## src/rtl/wts_pkg.sv

```systemverilog
// Shared types and defaults for the double-buffered weight register file.
// Holds the load FSM encoding and a lane extraction helper.
package wts_pkg;

  localparam int WTS_W_DEF = 17;
  localparam int LANES_DEF = 4;

  typedef enum logic {
    FILL,
    FULL
  } load_state_t;

  function automatic logic [WTS_W_DEF-1:0] lane_slice(
    input logic [WTS_W_DEF*LANES_DEF-1:0] word,
    input int unsigned                    idx
  );
    return word[idx*WTS_W_DEF +: WTS_W_DEF];
  endfunction

endpackage

```

## src/rtl/wts_bank.sv

```systemverilog
// One weight bank: synchronous write, registered read.
// The read register only updates on re, so it holds between reads.
module wts_bank #(
  parameter  int WIDTH  = 68,
  parameter  int DEPTH  = 9,
  localparam int ADDR_W = $clog2(DEPTH)
) (
  input  logic              clock,
  input  logic              we,
  input  logic [ADDR_W-1:0] waddr,
  input  logic [WIDTH-1:0]  wdata,
  input  logic              re,
  input  logic [ADDR_W-1:0] raddr,
  output logic [WIDTH-1:0]  rdata
);

  logic [WIDTH-1:0] mem [DEPTH];
  logic             raddr_ok;

  assign raddr_ok = 32'(raddr) < DEPTH;

  always_ff @(posedge clock) begin
    if (we) begin
      mem[waddr] <= wdata;
    end
  end

  always_ff @(posedge clock) begin
    if (re) begin
      rdata <= raddr_ok ? mem[raddr] : '0;
    end
  end

endmodule

```

## src/rtl/weights_bank_rf.sv

```systemverilog
// Double-buffered weight register file: loader fills the shadow bank,
// compute reads the active bank, a swap handshake exchanges them.
module weights_bank_rf
  import wts_pkg::*;
#(
  parameter  int WTS_W  = WTS_W_DEF,
  parameter  int LANES  = LANES_DEF,
  parameter  int DEPTH  = 9,
  localparam int ADDR_W = $clog2(DEPTH)
) (
  input  logic                   clock,
  input  logic                   reset,
  input  logic                   load_valid,
  output logic                   load_ready,
  input  logic [WTS_W*LANES-1:0] load_data,
  input  logic                   swap_req,
  output logic                   swap_ack,
  input  logic                   rd_en,
  input  logic [ADDR_W-1:0]      rd_addr,
  output logic                   rd_valid,
  output logic [WTS_W*LANES-1:0] rd_data,
  output logic                   active_valid
);

  localparam int WORD_W = WTS_W * LANES;

  load_state_t       state;
  logic [ADDR_W-1:0] wr_ptr;
  logic              act_sel;
  logic              wr_fire;
  logic              rd_sel;
  logic              rd_zero;
  logic              addr_ok;
  logic              we0;
  logic              we1;
  logic [WORD_W-1:0] q0;
  logic [WORD_W-1:0] q1;

  // Handshake outputs are combinational so that the ack cycle
  // is the same cycle whose closing edge performs the swap.
  assign load_ready = !reset && (state == FILL);
  assign swap_ack   = !reset && (state == FULL) && swap_req;
  assign wr_fire    = load_valid && load_ready;
  assign addr_ok    = 32'(rd_addr) < DEPTH;

  assign we0 = wr_fire && act_sel;
  assign we1 = wr_fire && !act_sel;

  always_ff @(posedge clock) begin
    if (reset) begin
      state        <= FILL;
      wr_ptr       <= '0;
      act_sel      <= 1'b0;
      active_valid <= 1'b0;
    end else begin
      unique case (state)
        FILL: begin
          if (wr_fire) begin
            if (wr_ptr == ADDR_W'(DEPTH - 1)) begin
              wr_ptr <= '0;
              state  <= FULL;
            end else begin
              wr_ptr <= wr_ptr + 1'b1;
            end
          end
        end
        FULL: begin
          if (swap_ack) begin
            act_sel      <= ~act_sel;
            active_valid <= 1'b1;
            state        <= FILL;
          end
        end
      endcase
    end
  end

  // Bank choice and zero-forcing are captured at the sampling edge,
  // so a read coincident with a swap still sees the old bank.
  always_ff @(posedge clock) begin
    if (reset) begin
      rd_valid <= 1'b0;
      rd_sel   <= 1'b0;
      rd_zero  <= 1'b1;
    end else begin
      rd_valid <= rd_en;
      if (rd_en) begin
        rd_sel  <= act_sel;
        rd_zero <= !active_valid || !addr_ok;
      end
    end
  end

  assign rd_data = rd_zero ? '0 : (rd_sel ? q1 : q0);

  wts_bank #(
    .WIDTH (WORD_W),
    .DEPTH (DEPTH)
  ) u_bank0 (
    .clock (clock),
    .we    (we0),
    .waddr (wr_ptr),
    .wdata (load_data),
    .re    (rd_en),
    .raddr (rd_addr),
    .rdata (q0)
  );

  wts_bank #(
    .WIDTH (WORD_W),
    .DEPTH (DEPTH)
  ) u_bank1 (
    .clock (clock),
    .we    (we1),
    .waddr (wr_ptr),
    .wdata (load_data),
    .re    (rd_en),
    .raddr (rd_addr),
    .rdata (q1)
  );

endmodule

```

## config.mk

```make
export PLATFORM = asap7
export DESIGN_NAME = weights_bank_rf
export DESIGN_NICKNAME = d
export VERILOG_FILES = /design/src/rtl/wts_pkg.sv /design/src/rtl/wts_bank.sv /design/src/rtl/weights_bank_rf.sv
export SDC_FILE = /design/constraint.sdc
export NUM_CORES = 1
export LEC_CHECK = 0
export ABC_AREA = 1
export ABC_CLOCK_PERIOD_IN_PS = 295
export BUFFER_PORTS_ARGS = -buffer_cell BUFx2_ASAP7_75t_R
export CAP_MARGIN = 25
export CORE_MARGIN = 0.5
export CORE_UTILIZATION = 38
export CORNER = TC
export DETAILED_ROUTE_END_ITERATION = 16
export PLACE_DENSITY_LB_ADDON = 0.1
export SLEW_MARGIN = 20
export SYNTH_ARGS = -nofsm -noshare
export SYNTH_HDL_FRONTEND = slang
export SYNTH_SLANG_ARGS = --single-unit
```

## constraint.sdc

```tcl
# times in ps, capacitances in fF
create_clock -name clock -period 295 [get_ports clock]
set_input_delay 44.25 -clock clock [delete_from_list [all_inputs] [get_ports clock]]
set_output_delay 44.25 -clock clock [all_outputs]
set_load 5 [all_outputs]
```

# Word-level counts from Yosys, hierarchy flattened
# Memories as Yosys holds them, arrays and structs flattened. A register that Yosys moved wholly into a read port is not among the register bits.
# Index checks and enable logic that the tools add are counted.
dict set report totals {
  reg_bits 10
  ram_bits 1224
  input_bits 77
  out_inout_bits 72
  elab_cells 40
  n_memories 2
}
dict set report classes {
  add_sub_neg 1
  magnitude_cmp 1
  eq_ne 1
  muxes 11
  n_bitwise 2
  reduce_logical 15
}
# memory words word_bits rd rd_clocked_by_memory_dff wr line
set memory_table {}
lappend memory_table {u_bank0.mem 9 68 1 1 1 wts_bank.sv:17} ;# logic [WIDTH-1:0] mem [DEPTH];
lappend memory_table {u_bank1.mem 9 68 1 1 1 wts_bank.sv:17}
# op n
set ops {}
lappend ops {{68-bit two-way mux} 2}
lappend ops {{1-bit two-way mux} 7}
lappend ops {{1-bit logical AND} 6}
lappend ops {{1-bit zero test} 6}
lappend ops {{4-bit by 1-bit adder with 4-bit output (second input constant)} 1}
lappend ops {{4-bit == test (second input constant)} 1}
lappend ops {{4-bit less-than comparator (second input constant)} 1}
lappend ops {{4-bit two-way mux} 1}
lappend ops {{2-bit AND reduction} 2}
lappend ops {{1-bit NOT} 2}
lappend ops {{1-bit case mux with 2 select lines} 1}
lappend ops {{1-bit logical OR} 1}

# Longest topological paths before layout
# Gate-level depths: netlist (run 1).
dict set report depth {
  depth_word 6
  mapped_depth 10
  depth_no_buf 6
}

# Hierarchy
# A second synthesis (run 1) with hierarchy kept.
dict set report unflattened {
  cells_unflattened 7466
  area_unflattened_um2 989.268
}
# module n_inst cells_each area_each_um2 seq_area_each_um2
set by_module_without_submodules {}
lappend by_module_without_submodules {{wts_bank (u_bank1)} 1 3609 486.330 198.288}
lappend by_module_without_submodules {{wts_bank (u_bank0)} 1 3637 478.895 198.288}
lappend by_module_without_submodules {weights_bank_rf 1 220 24.042 2.916}

# Least setup slack after synthesis (run 1)
# No wires, ideal clock.
dict set report synth_timing {
  kind {register to register}
  from {reg wr_ptr[3]}
  to {mem u_bank1.mem[6][27]}
  setup_ps 21.5
  arrival_ps 267.3
  required_time_ps 273.5
  path_slack_ps 6.1
  stages_incl_launch_ff 9
  path_buffers 3
  synth_period_minus_slack_ps 288.9
  cell_sequence {DFFHQNx1 > INVx1 > NOR2x1 > AND3x1 > BUFx2 > BUFx2 > BUFx2 > AO21x1 > OAI21x1}
}
# element line
set synth_lines {}
lappend synth_lines {{start: declaration} weights_bank_rf.sv:28} ;# logic [ADDR_W-1:0] wr_ptr;
lappend synth_lines {{start signal: assignment} weights_bank_rf.sv:63} ;# wr_ptr <= wr_ptr + 1'b1;
lappend synth_lines {{end: declaration} wts_bank.sv:17}
# No word-level cell before the write port.

# Worst setup path in the final report (run 1)
dict set report layout_timing {
  from {reg rd_sel}
  to {out rd_data[2]}
}
dict set report layout_via {
  elab_chain_cells 2
}
# element line
set layout_lines {}
lappend layout_lines {{start: declaration} weights_bank_rf.sv:31} ;# logic rd_sel;
lappend layout_lines {{start signal: assignment} weights_bank_rf.sv:88} ;# rd_sel <= act_sel;
lappend layout_lines {{68-bit two-way mux (2 in a row)} weights_bank_rf.sv:94} ;# assign rd_data = rd_zero ? '0 : (rd_sel ? q1 : q0);
lappend layout_lines {{end: declaration} weights_bank_rf.sv:21} ;# output logic [WTS_W*LANES-1:0] rd_data,
# No other way between the ends.

==> flow_metrics.env, run 1 <==
export IMPL_status="complete, but fails checks"
export IMPL_violations="negative setup slack"
export IMPL_die_w_um=52.5
export IMPL_tightest_slew_ps=228
export IMPL_viasPerCell=7.73
export IMPL_cp_required_ps=251
export IMPL_areaGrowthSynthToFinish_pct=10.1
export IMPL_min_period_ps=382
export IMPL_cts_root_buf="BUFx16f"
export IMPL_grt_max_degree=89
export IMPL_m4_length_um=1290
export IMPL_worstPathCellList="INVx4 > BUFx16f > OA21x2 > BUFx6f"
export IMPL_m2_length_um=11500
export IMPL_cp_top_family="flip-flops"
export IMPL_dp_slack_ps=-21.5
export IMPL_drc=0
export IMPL_leakage_nw=1080
export IMPL_ys_seq_elements=1370
export IMPL_postPlaceCellArea_um2=1050
export IMPL_dpl_hpwl_um=18000
export IMPL_ir_drop_mv=6.55
export IMPL_cts_buffer_depth=3
export IMPL_cts_buffers=82
export IMPL_whs_path_depth=4
export IMPL_seq_area_frac_synth_pct=39.6
export IMPL_num_rows=190
export IMPL_antenna_cells=0
export IMPL_synth_flop_cell="DFFHQNx1"
export IMPL_async_reset_ff_share_pct=0
export IMPL_rsz0062_at_grt="yes"
export IMPL_initial_core_util_pct=38.2
export IMPL_clk_pin_slew_ps=16
export IMPL_cts_tree="done"
export IMPL_slowest_stage="DFFHQNx3"
export IMPL_port_buffers=148
export IMPL_syn_instance_count=7557
export IMPL_layout_drive_gt1_share_pct=17.6
export IMPL_endpoint_kind="output pin"
export IMPL_start_kind="flip-flop"
export IMPL_slew_violations=0
export IMPL_worst_slack_ps=-87.4
export IMPL_core_area_um2=2640
export IMPL_fin_skew_ps=11.0
export IMPL_syn_area_um2=1010
export IMPL_crit_cells=4
export IMPL_ys_warn_count=1
export IMPL_via_count=65500
export IMPL_insertion_delay_ps=103
export IMPL_gr_total_overflow=0
export IMPL_synth_fp_nets=7634
export IMPL_synth_most_common_cell="OAI21x1"
export IMPL_route_m3_wl_um=12400
export IMPL_grt_pass1_vias=58300
export IMPL_worstPathMaxFanout=17
export IMPL_criticalPathCategory="flip-flop to output pin"
export IMPL_htreeDepth=3
export IMPL_reg2reg_depth=8
export IMPL_slowest_delay_ps=82
export IMPL_netlist_area_leader_share_pct=39.6
export IMPL_critPathArrivalTime_ps=338
export IMPL_grt_util_all_layers_pct=11.0
export IMPL_synthTopCellsByArea="DFFHQNx1, OAI21x1, NAND2x1"
export IMPL_nets=7912
export IMPL_drt_initial_drc_count=778
export IMPL_fin_crit_sh_pct=130
export IMPL_fin_setup_tns_ps=-4905
export IMPL_die_area_um2=2760
export IMPL_grt_pass1_wl_um=37300
export IMPL_totalWireLength_um=25600
export IMPL_postRouteAntennaNets=0
export IMPL_power_mw=13.7
export IMPL_slew_limit_headroom_pct=28.8
export IMPL_synth_top_area_cell="DFFHQNx1"
export IMPL_finalHoldViolCount=0
export IMPL_gp_congestion=0.554
export IMPL_wl_per_cell_um=3.02
export IMPL_power_density_nw_per_um2=12300
export IMPL_die_y_um=52.5
export IMPL_setup_violations=68
export IMPL_clock_sinks=1370
export IMPL_first_pass_iters=5
export IMPL_max_freq_mhz=2610
export IMPL_final_area_um2=1110
export IMPL_pin_count=149
export IMPL_synth_area_per_cell_um2=0.134
export IMPL_synth_cell_type_count=22
export IMPL_synth_commonest_cells="OAI21x1, DFFHQNx1, NAND2x1, NOR2x1, BUFx2"
export IMPL_hold_path_class="input port to flip-flop"
export IMPL_drv_cap=0
export IMPL_cp_buffers_inverters=3
path summary, 6_finish.rpt:
check                                             startpoint                            to  slack (ps)
worst max-delay path                     rd_sel$_SDFFE_PP0P_                    rd_data[2]         -87
worst min-delay path                            load_data[9]   u_bank1.mem[5][9]$_DFFE_PP_          17
worst max register to register        wr_ptr[1]$_SDFFE_PP0P_   u_bank1.mem[1][5]$_DFFE_PP_           3
worst min register to register  u_bank0.mem[8][52]$_DFFE_PP_  u_bank0.mem[8][52]$_DFFE_PP_          51
tightest hold or removal path: cells and delay by family:
kind                   cells  cell delay, ps
AO/OA/AOI/OAI              1              12
buffers and inverters      3              70
routing by layer:
metal	GRT usage (%)	up-vias	share of wire, %
M7	0	-	0
M6	0	0	0
M5	1.27	0	1.6
M4	1.62	245	5.0
M3	22.4	2073	49
M2	28.3	38000	45
M1	-	25200	-
state kept, by name, summed over array words and instances (netlist names):
name / flops
u_bank0.rdata: 68
active_valid: 1
u_bank0.mem: 612
u_bank1.rdata: 68
state: 1
rd_valid: 1
rd_zero: 1
rd_sel: 1
act_sel: 1
u_bank1.mem: 612
wr_ptr: 4
kinds of logic (layout without fill, tap and decap cells):
group,after synthesis,count (layout),share of synthesized area [%]
compound gates,2869,2869,32.2
simple gates,2226,2226,20.4
flops,1370,1370,39.6
buf+inv,1091,1432,7.85
xor+xnor,1,1,0.0159
cells in the final DEF, fill, tap and decap left out, types with 27 or more instances in the layout:
cell and instances:
NOR3x1 137, AO21x1 276, NOR2x1 687, AND2x2 139, BUFx24 84, DFFHQNx1 1368
BUFx6f 368, BUFx2 280, INVx1 350, AOI21x1 138, BUFx10 27, OAI21x1 2314
BUFx3 267, NAND2x1 1232, OA21x2 141
what timing repair did:
action / 4_1_cts / 5_1_grt
endpoints found under the setup margin: 93 / 238
hold buffers: 184 / 0
setup buffers: 5 / 2
pin swaps: 56 / 7
cloned: 3 / 0
gates resized for setup: 223 / 12
hold endpoints to repair: 992 / 0
metrics by stage:
stage                     utilization (%)  hold WS [ps]  std cells
final                                42.1          17.1       8470
after floorplan                         -          41.7       7557
after global placement               39.6          50.6       8129
after global routing                 42.1          8.21       8470
after detailed placement             39.6          51.1       8129
after CTS                            42.1        0.0110       8468
cell type report:
type / instances / area, um2
Tap cell: 572 / 16.7
Fill cell: 13200 / 1530
Inverter: 358 / 16.0
Timing Repair Buffer: 927 / 103
Sequential cell: 1370 / 400
Clock inverter: 15 / 1.59
Multi-Input combinational cell: 5096 / 531
Clock buffer: 132 / 43.5
where the power goes:
part / switching, mW / internal (mW) / leakage (nW)
Sequential: 0.318 / 6.18 / 297
Combinational: 1.15 / 0.683 / 708
Clock: 2.08 / 3.28 / 70.9
Total: 3.55 / 10.1 / 1080
Power figures use the tool's default switching activity.
==> run 2, diff against run 1 <==
--- a/config.mk
+++ b/config.mk
@@ -14,6 +14,7 @@
 export CORNER = TC
 export DETAILED_ROUTE_END_ITERATION = 16
 export PLACE_DENSITY_LB_ADDON = 0.1
+export REMOVE_ABC_BUFFERS = 1
 export SLEW_MARGIN = 20
 export SYNTH_ARGS = -nofsm -noshare
 export SYNTH_HDL_FRONTEND = slang
==> flow_metrics.env, run 2 (same netlist as run 1, synthesis figures left out) <==
export IMPL_crit_cells=6
export IMPL_cts_tree="done"
export IMPL_die_y_um=52.5
export IMPL_grt_max_degree=79
export IMPL_layout_drive_gt1_share_pct=20.1
export IMPL_first_pass_iters=4
export IMPL_initial_core_util_pct=38.2
export IMPL_hold_worst_slack_ps=19.9
export IMPL_ir_drop_mv=8.34
export IMPL_status="complete, but fails checks"
export IMPL_cp_required_ps=251
export IMPL_postRouteAntennaNets=0
export IMPL_r2r_slack_ps=-20
export IMPL_wl_per_cell_um=3.23
export IMPL_grt_pass1_vias=58900
export IMPL_power_mw=14.1
export IMPL_drv_cap=0
export IMPL_cts_buffer_depth=3
export IMPL_fin_setup_tns_ps=-7283
export IMPL_totalWireLength_um=28000
export IMPL_m4_length_um=1780
export IMPL_core_area_um2=2640
export IMPL_die_area_um2=2760
export IMPL_tightest_slew_ps=206
export IMPL_cts_root_buf="BUFx16f"
export IMPL_areaGrowthSynthToFinish_pct=14.0
export IMPL_nets=8114
export IMPL_slowest_delay_ps=88
export IMPL_die_w_um=52.5
export IMPL_clock_sinks=1370
export IMPL_fin_cells=8676
export IMPL_r2r_end="u_bank1.mem[7][53]$_DFFE_PP_"
export IMPL_reg2reg_depth=10
export IMPL_worstPathCellList="INVx4 > BUFx12f > BUFx12f > BUFx6f > OA21x2 > BUFx6f"
export IMPL_grt_pass1_wl_um=39100
export IMPL_cp_buffers_inverters=5
export IMPL_final_util_pct=43.6
export IMPL_grt_util_all_layers_pct=11.7
export IMPL_rsz0062_at_grt="yes"
export IMPL_clk_pin_slew_ps=17
export IMPL_final_cell_mix="OAI21x1, DFFHQNx1, NAND2x1, NOR2x1, BUFx6f"
export IMPL_start_kind="flip-flop"
export IMPL_cp_top_family="buffers and inverters"
export IMPL_endpoint_kind="output pin"
export IMPL_viasPerCell=7.87
export IMPL_violations="negative setup slack"
export IMPL_gp_congestion=0.559
export IMPL_n_fill_cell=13100
export IMPL_critPathArrivalTime_ps=351
export IMPL_pin_count=149
export IMPL_setup_violations=237
export IMPL_switching_share_pct=25.7
export IMPL_m2_length_um=12500
export IMPL_finalHoldViolCount=0
export IMPL_critPathCapture="rd_data[54]"
export IMPL_gr_total_overflow=0
export IMPL_fin_crit_sh_pct=134
export IMPL_max_freq_mhz=2530
export IMPL_fin_skew_ps=13.1
export IMPL_worstPathMaxFanout=6
export IMPL_mostFrequentLayoutCell="OAI21x1"
export IMPL_slowest_stage="DFFHQNx3"
export IMPL_top_regs="u_bank0.mem x612, u_bank1.mem x612"
export IMPL_slew_limit_headroom_pct=35.5
export IMPL_cts_buffers=82
export IMPL_power_switching_mw=3.62
export IMPL_route_m3_wl_um=13500
export IMPL_insertion_delay_ps=103
export IMPL_pwr_share_seq_pct=46.2
export IMPL_criticalPathCategory="flip-flop to output pin"
export IMPL_worstReg2RegStart="state$_SDFF_PP0_"
export IMPL_dpl_hpwl_um=19200
export IMPL_p_int_mw=10.5
export IMPL_port_buffers=148
export IMPL_htreeDepth=3
export IMPL_worst_slack_ps=-100
export IMPL_min_period_ps=395
export IMPL_power_density_nw_per_um2=12200
export IMPL_drc=0
export IMPL_clockPowerShare_pct=40.2
export IMPL_slew_violations=0
export IMPL_drt_initial_drc_count=813
export IMPL_antenna_cells=0
export IMPL_via_count=68300
export IMPL_leakage_nw=1170
export IMPL_pwr_share_comb_pct=13.6
export IMPL_num_rows=190
export IMPL_hold_path_class="input port to flip-flop"
export IMPL_startpoint="rd_sel$_SDFFE_PP0P_"
export IMPL_post_place_cells=8235
run 2: power groups by stage:
stage	Sequential, mW	Combinational, mW	Clock (mW)
6_report	6.50	1.92	5.66
5_1_grt	6.51	2.02	5.87
4_1_cts	6.51	1.90	5.71
3_5_place_dp	6.68	1.82	0
3_3_place_gp	6.68	1.82	0
2_1_floorplan	6.66	2.15	0
run 2: what timing repair did:
| item | in CTS | in global routing |
|---|---|---|
| resized for setup | 172 | 293 |
| cloned | 10 | 31 |
| hold endpoints to repair | 954 | 0 |
| pin swaps | 26 | 38 |
| hold buffers | 192 | 0 |
| setup buffers | 16 | 45 |
| setup endpoints to repair | 399 | 469 |
run 2: layout make-up:
cell class / instances / area, um2 / share of cell area, %
tap: 572 / 16.7 / 1.45
inverter: 358 / 16.0 / 1.39
multi-input combinational: 5096 / 533 / 46.3
clock buffer: 139 / 47.0 / 4.08
timing repair buffer: 1129 / 137 / 11.9
clock inverter: 12 / 1.50 / 0.131
sequential: 1370 / 400 / 34.7
run 2: per-stage QoR:
step | setup slack [ps] | area, um2
2_1_floorplan | -3018 | 946
3_3_place_gp | -21.8 | 1060
3_5_place_dp | -25.1 | 1060
4_1_cts | -118 | 1130
5_1_grt | -123 | 1150
6_report | -100 | 1150
run 2: worst min path at each step:
stage	depth (start not counted)	slack, ps	startpoint	end
floorplan	1	42	reset	rd_valid$_SDFF_PP0_
CTS	4	0.6	load_data[58]	u_bank1.mem[0][58]$_DFFE_PP_
global placement	1	51	u_bank0.mem[8][27]$_DFFE_PP_	u_bank0.mem[8][27]$_DFFE_PP_
global route	4	10	load_data[54]	u_bank0.mem[8][54]$_DFFE_PP_
finish	4	20	load_data[58]	u_bank1.mem[0][58]$_DFFE_PP_
detailed placement	1	51	u_bank0.mem[8][23]$_DFFE_PP_	u_bank0.mem[8][23]$_DFFE_PP_
run 2: metal layers:
layer  vias up  share of wire, %  global-route usage [%]
M7           -            0.0071                       0
M6           2                 0                       0
M5           4               1.0                    1.12
M4         250               6.4                    1.86
M3        2682                48                    23.2
M2       39700                45                    30.5
M1       25600                 -                       -
run 2: worst reg2reg max path, stage delays in order, from the launching register on:
cell,delay [ps]
DFFHQNx1,54
AND3x1,32
BUFx6f,23
NAND2x2,21
BUFx3,23
BUFx6f,18
NOR2x2,30
BUFx12f,30
BUFx12f,39
NAND2x1,14
OAI21x1,11
==> run 3, diff against run 2 <==
--- a/config.mk
+++ b/config.mk
@@ -14,6 +14,7 @@
 export CORNER = TC
 export DETAILED_ROUTE_END_ITERATION = 16
 export PLACE_DENSITY_LB_ADDON = 0.1
+export RECOVER_POWER = 50
 export REMOVE_ABC_BUFFERS = 1
 export SLEW_MARGIN = 20
 export SYNTH_ARGS = -nofsm -noshare
==> flow_metrics.env, run 3 (same netlist as run 1, synthesis figures left out) <==
export IMPL_leakage_nw=1160
export IMPL_cts_buffers=82
export IMPL_viasPerCell=7.86
export IMPL_worstPathMaxFanout=6
export IMPL_pwr_share_seq_pct=46.2
export IMPL_initial_core_util_pct=38.2
export IMPL_n_fill_cell=13100
export IMPL_cts_buffer_depth=3
export IMPL_gr_total_overflow=0
export IMPL_clk_pin_slew_ps=17
export IMPL_finalHoldViolCount=0
export IMPL_insertion_delay_ps=103
export IMPL_final_area_um2=1150
export IMPL_cts_root_buf="BUFx16f"
export IMPL_hold_worst_slack_ps=20.3
export IMPL_die_area_um2=2760
export IMPL_setup_violations=866
export IMPL_htreeDepth=3
export IMPL_critPathArrivalTime_ps=351
export IMPL_p_int_mw=10.5
export IMPL_drt_initial_drc_count=790
export IMPL_totalWireLength_um=28000
export IMPL_final_cell_mix="OAI21x1, DFFHQNx1, NAND2x1, NOR2x1, BUFx6f"
export IMPL_slew_limit_headroom_pct=30.4
export IMPL_criticalPathCategory="flip-flop to output pin"
export IMPL_dp_slack_ps=-25.1
export IMPL_grt_util_all_layers_pct=11.7
export IMPL_fin_crit_sh_pct=134
export IMPL_multi_input_area_um2=533
export IMPL_grt_max_degree=79
export IMPL_nets=8114
export IMPL_postRouteAntennaNets=0
export IMPL_seq_area_um2=400
export IMPL_cp_top_family="buffers and inverters"
export IMPL_worstPathCellList="INVx4 > BUFx12f > BUFx12f > BUFx6f > OA21x2 > BUFx6f"
export IMPL_tightest_slew_ps=223
export IMPL_pwr_share_comb_pct=13.6
export IMPL_fin_skew_ps=12.6
export IMPL_violations="negative setup slack"
export IMPL_fin_cells=8676
export IMPL_num_rows=190
export IMPL_start_kind="flip-flop"
export IMPL_clockPowerShare_pct=40.2
export IMPL_postPlaceCellArea_um2=1060
export IMPL_drc=0
export IMPL_max_freq_mhz=2530
export IMPL_gp_congestion=0.559
export IMPL_r2r_slack_ps=-34
export IMPL_port_buffers=148
export IMPL_mostFrequentLayoutCell="OAI21x1"
export IMPL_worst_slack_ps=-100
export IMPL_dpl_hpwl_um=19200
export IMPL_status="complete, but fails checks"
export IMPL_endpoint_kind="output pin"
export IMPL_cp_required_ps=251
export IMPL_ir_drop_mv=8.34
export IMPL_fin_setup_tns_ps=-12527
export IMPL_power_switching_mw=3.62
export IMPL_grt_pass1_wl_um=39100
export IMPL_power_mw=14.1
export IMPL_top_regs="u_bank0.mem x612, u_bank1.mem x612"
export IMPL_core_area_um2=2640
export IMPL_min_period_ps=395
export IMPL_grt_pass1_vias=58900
export IMPL_first_pass_iters=4
export IMPL_rsz0062_at_grt="yes"
export IMPL_layout_drive_gt1_share_pct=20.0
export IMPL_clock_sinks=1370
export IMPL_power_density_nw_per_um2=12200
export IMPL_switching_share_pct=25.7
export IMPL_cts_tree="done"
export IMPL_die_y_um=52.5
export IMPL_cp_buffers_inverters=5
export IMPL_via_count=68200
export IMPL_areaGrowthSynthToFinish_pct=13.9
export IMPL_slowest_stage="DFFHQNx3"
export IMPL_post_place_cells=8235
export IMPL_final_util_pct=43.6
export IMPL_hold_path_class="input port to flip-flop"
export IMPL_wl_per_cell_um=3.23
export IMPL_pin_count=149
export IMPL_slowest_delay_ps=88
export IMPL_die_w_um=52.5
export IMPL_slew_violations=0
export IMPL_antenna_cells=0
export IMPL_drv_cap=0
run 3: path summary, 6_finish.rpt:
kind              cells after the start                          from                      endpoint
setup reg to reg                     10              state$_SDFF_PP0_  u_bank1.mem[7][53]$_DFFE_PP_
hold / removal                        5                 load_data[46]  u_bank1.mem[3][46]$_DFFE_PP_
setup / recovery                      6           rd_sel$_SDFFE_PP0P_                   rd_data[54]
hold reg to reg                       1  u_bank1.mem[8][21]$_DFFE_PP_  u_bank1.mem[8][21]$_DFFE_PP_
run 3: area by class of cell:
| type | count | share of cell area, % |
|---|---|---|
| clock inverter | 12 | 0.131 |
| sequential | 1370 | 34.7 |
| clock buffer | 139 | 4.09 |
| multi-input combinational | 5096 | 46.3 |
| inverter | 358 | 1.38 |
| timing repair buffer | 1129 | 11.9 |
| tap | 572 | 1.45 |
run 3: power by group through the flow:
stage	clock (mW)	combinational, mW	sequential [mW]
after detailed placement	0	1.82	6.68
after CTS	5.71	1.90	6.51
after global placement	0	1.82	6.68
final	5.66	1.92	6.50
after global routing	5.87	2.02	6.51
after floorplan	0	2.15	6.66
run 3: timing repair:
item	CTS	global route
hold buffers	192	0
gates resized for setup	172	293
cloned	10	31
setup buffers	16	45
pin swaps	26	38
endpoints found under the setup margin	399	469
endpoints found under the hold margin	954	0
run 3: tightest hold or removal path, delay by kind of cell:
kind,cells,cell delay [ps]
buffers and inverters,3,63
and+or+nand+nor,1,17
AOI/OAI and AO/OA,1,8
run 3: layer usage:
metal | GRT usage (%) | part of all wire (%) | up-vias | routed length (um)
M7 | 0 | 0.0071 | - | 2
M6 | 0 | 0 | 2 | 0
M5 | 1.12 | 1.0 | 2 | 282
M4 | 1.86 | 6.4 | 248 | 1790
M3 | 23.2 | 48 | 2637 | 13500
M2 | 30.5 | 45 | 39700 | 12500
M1 | - | - | 25600 | -
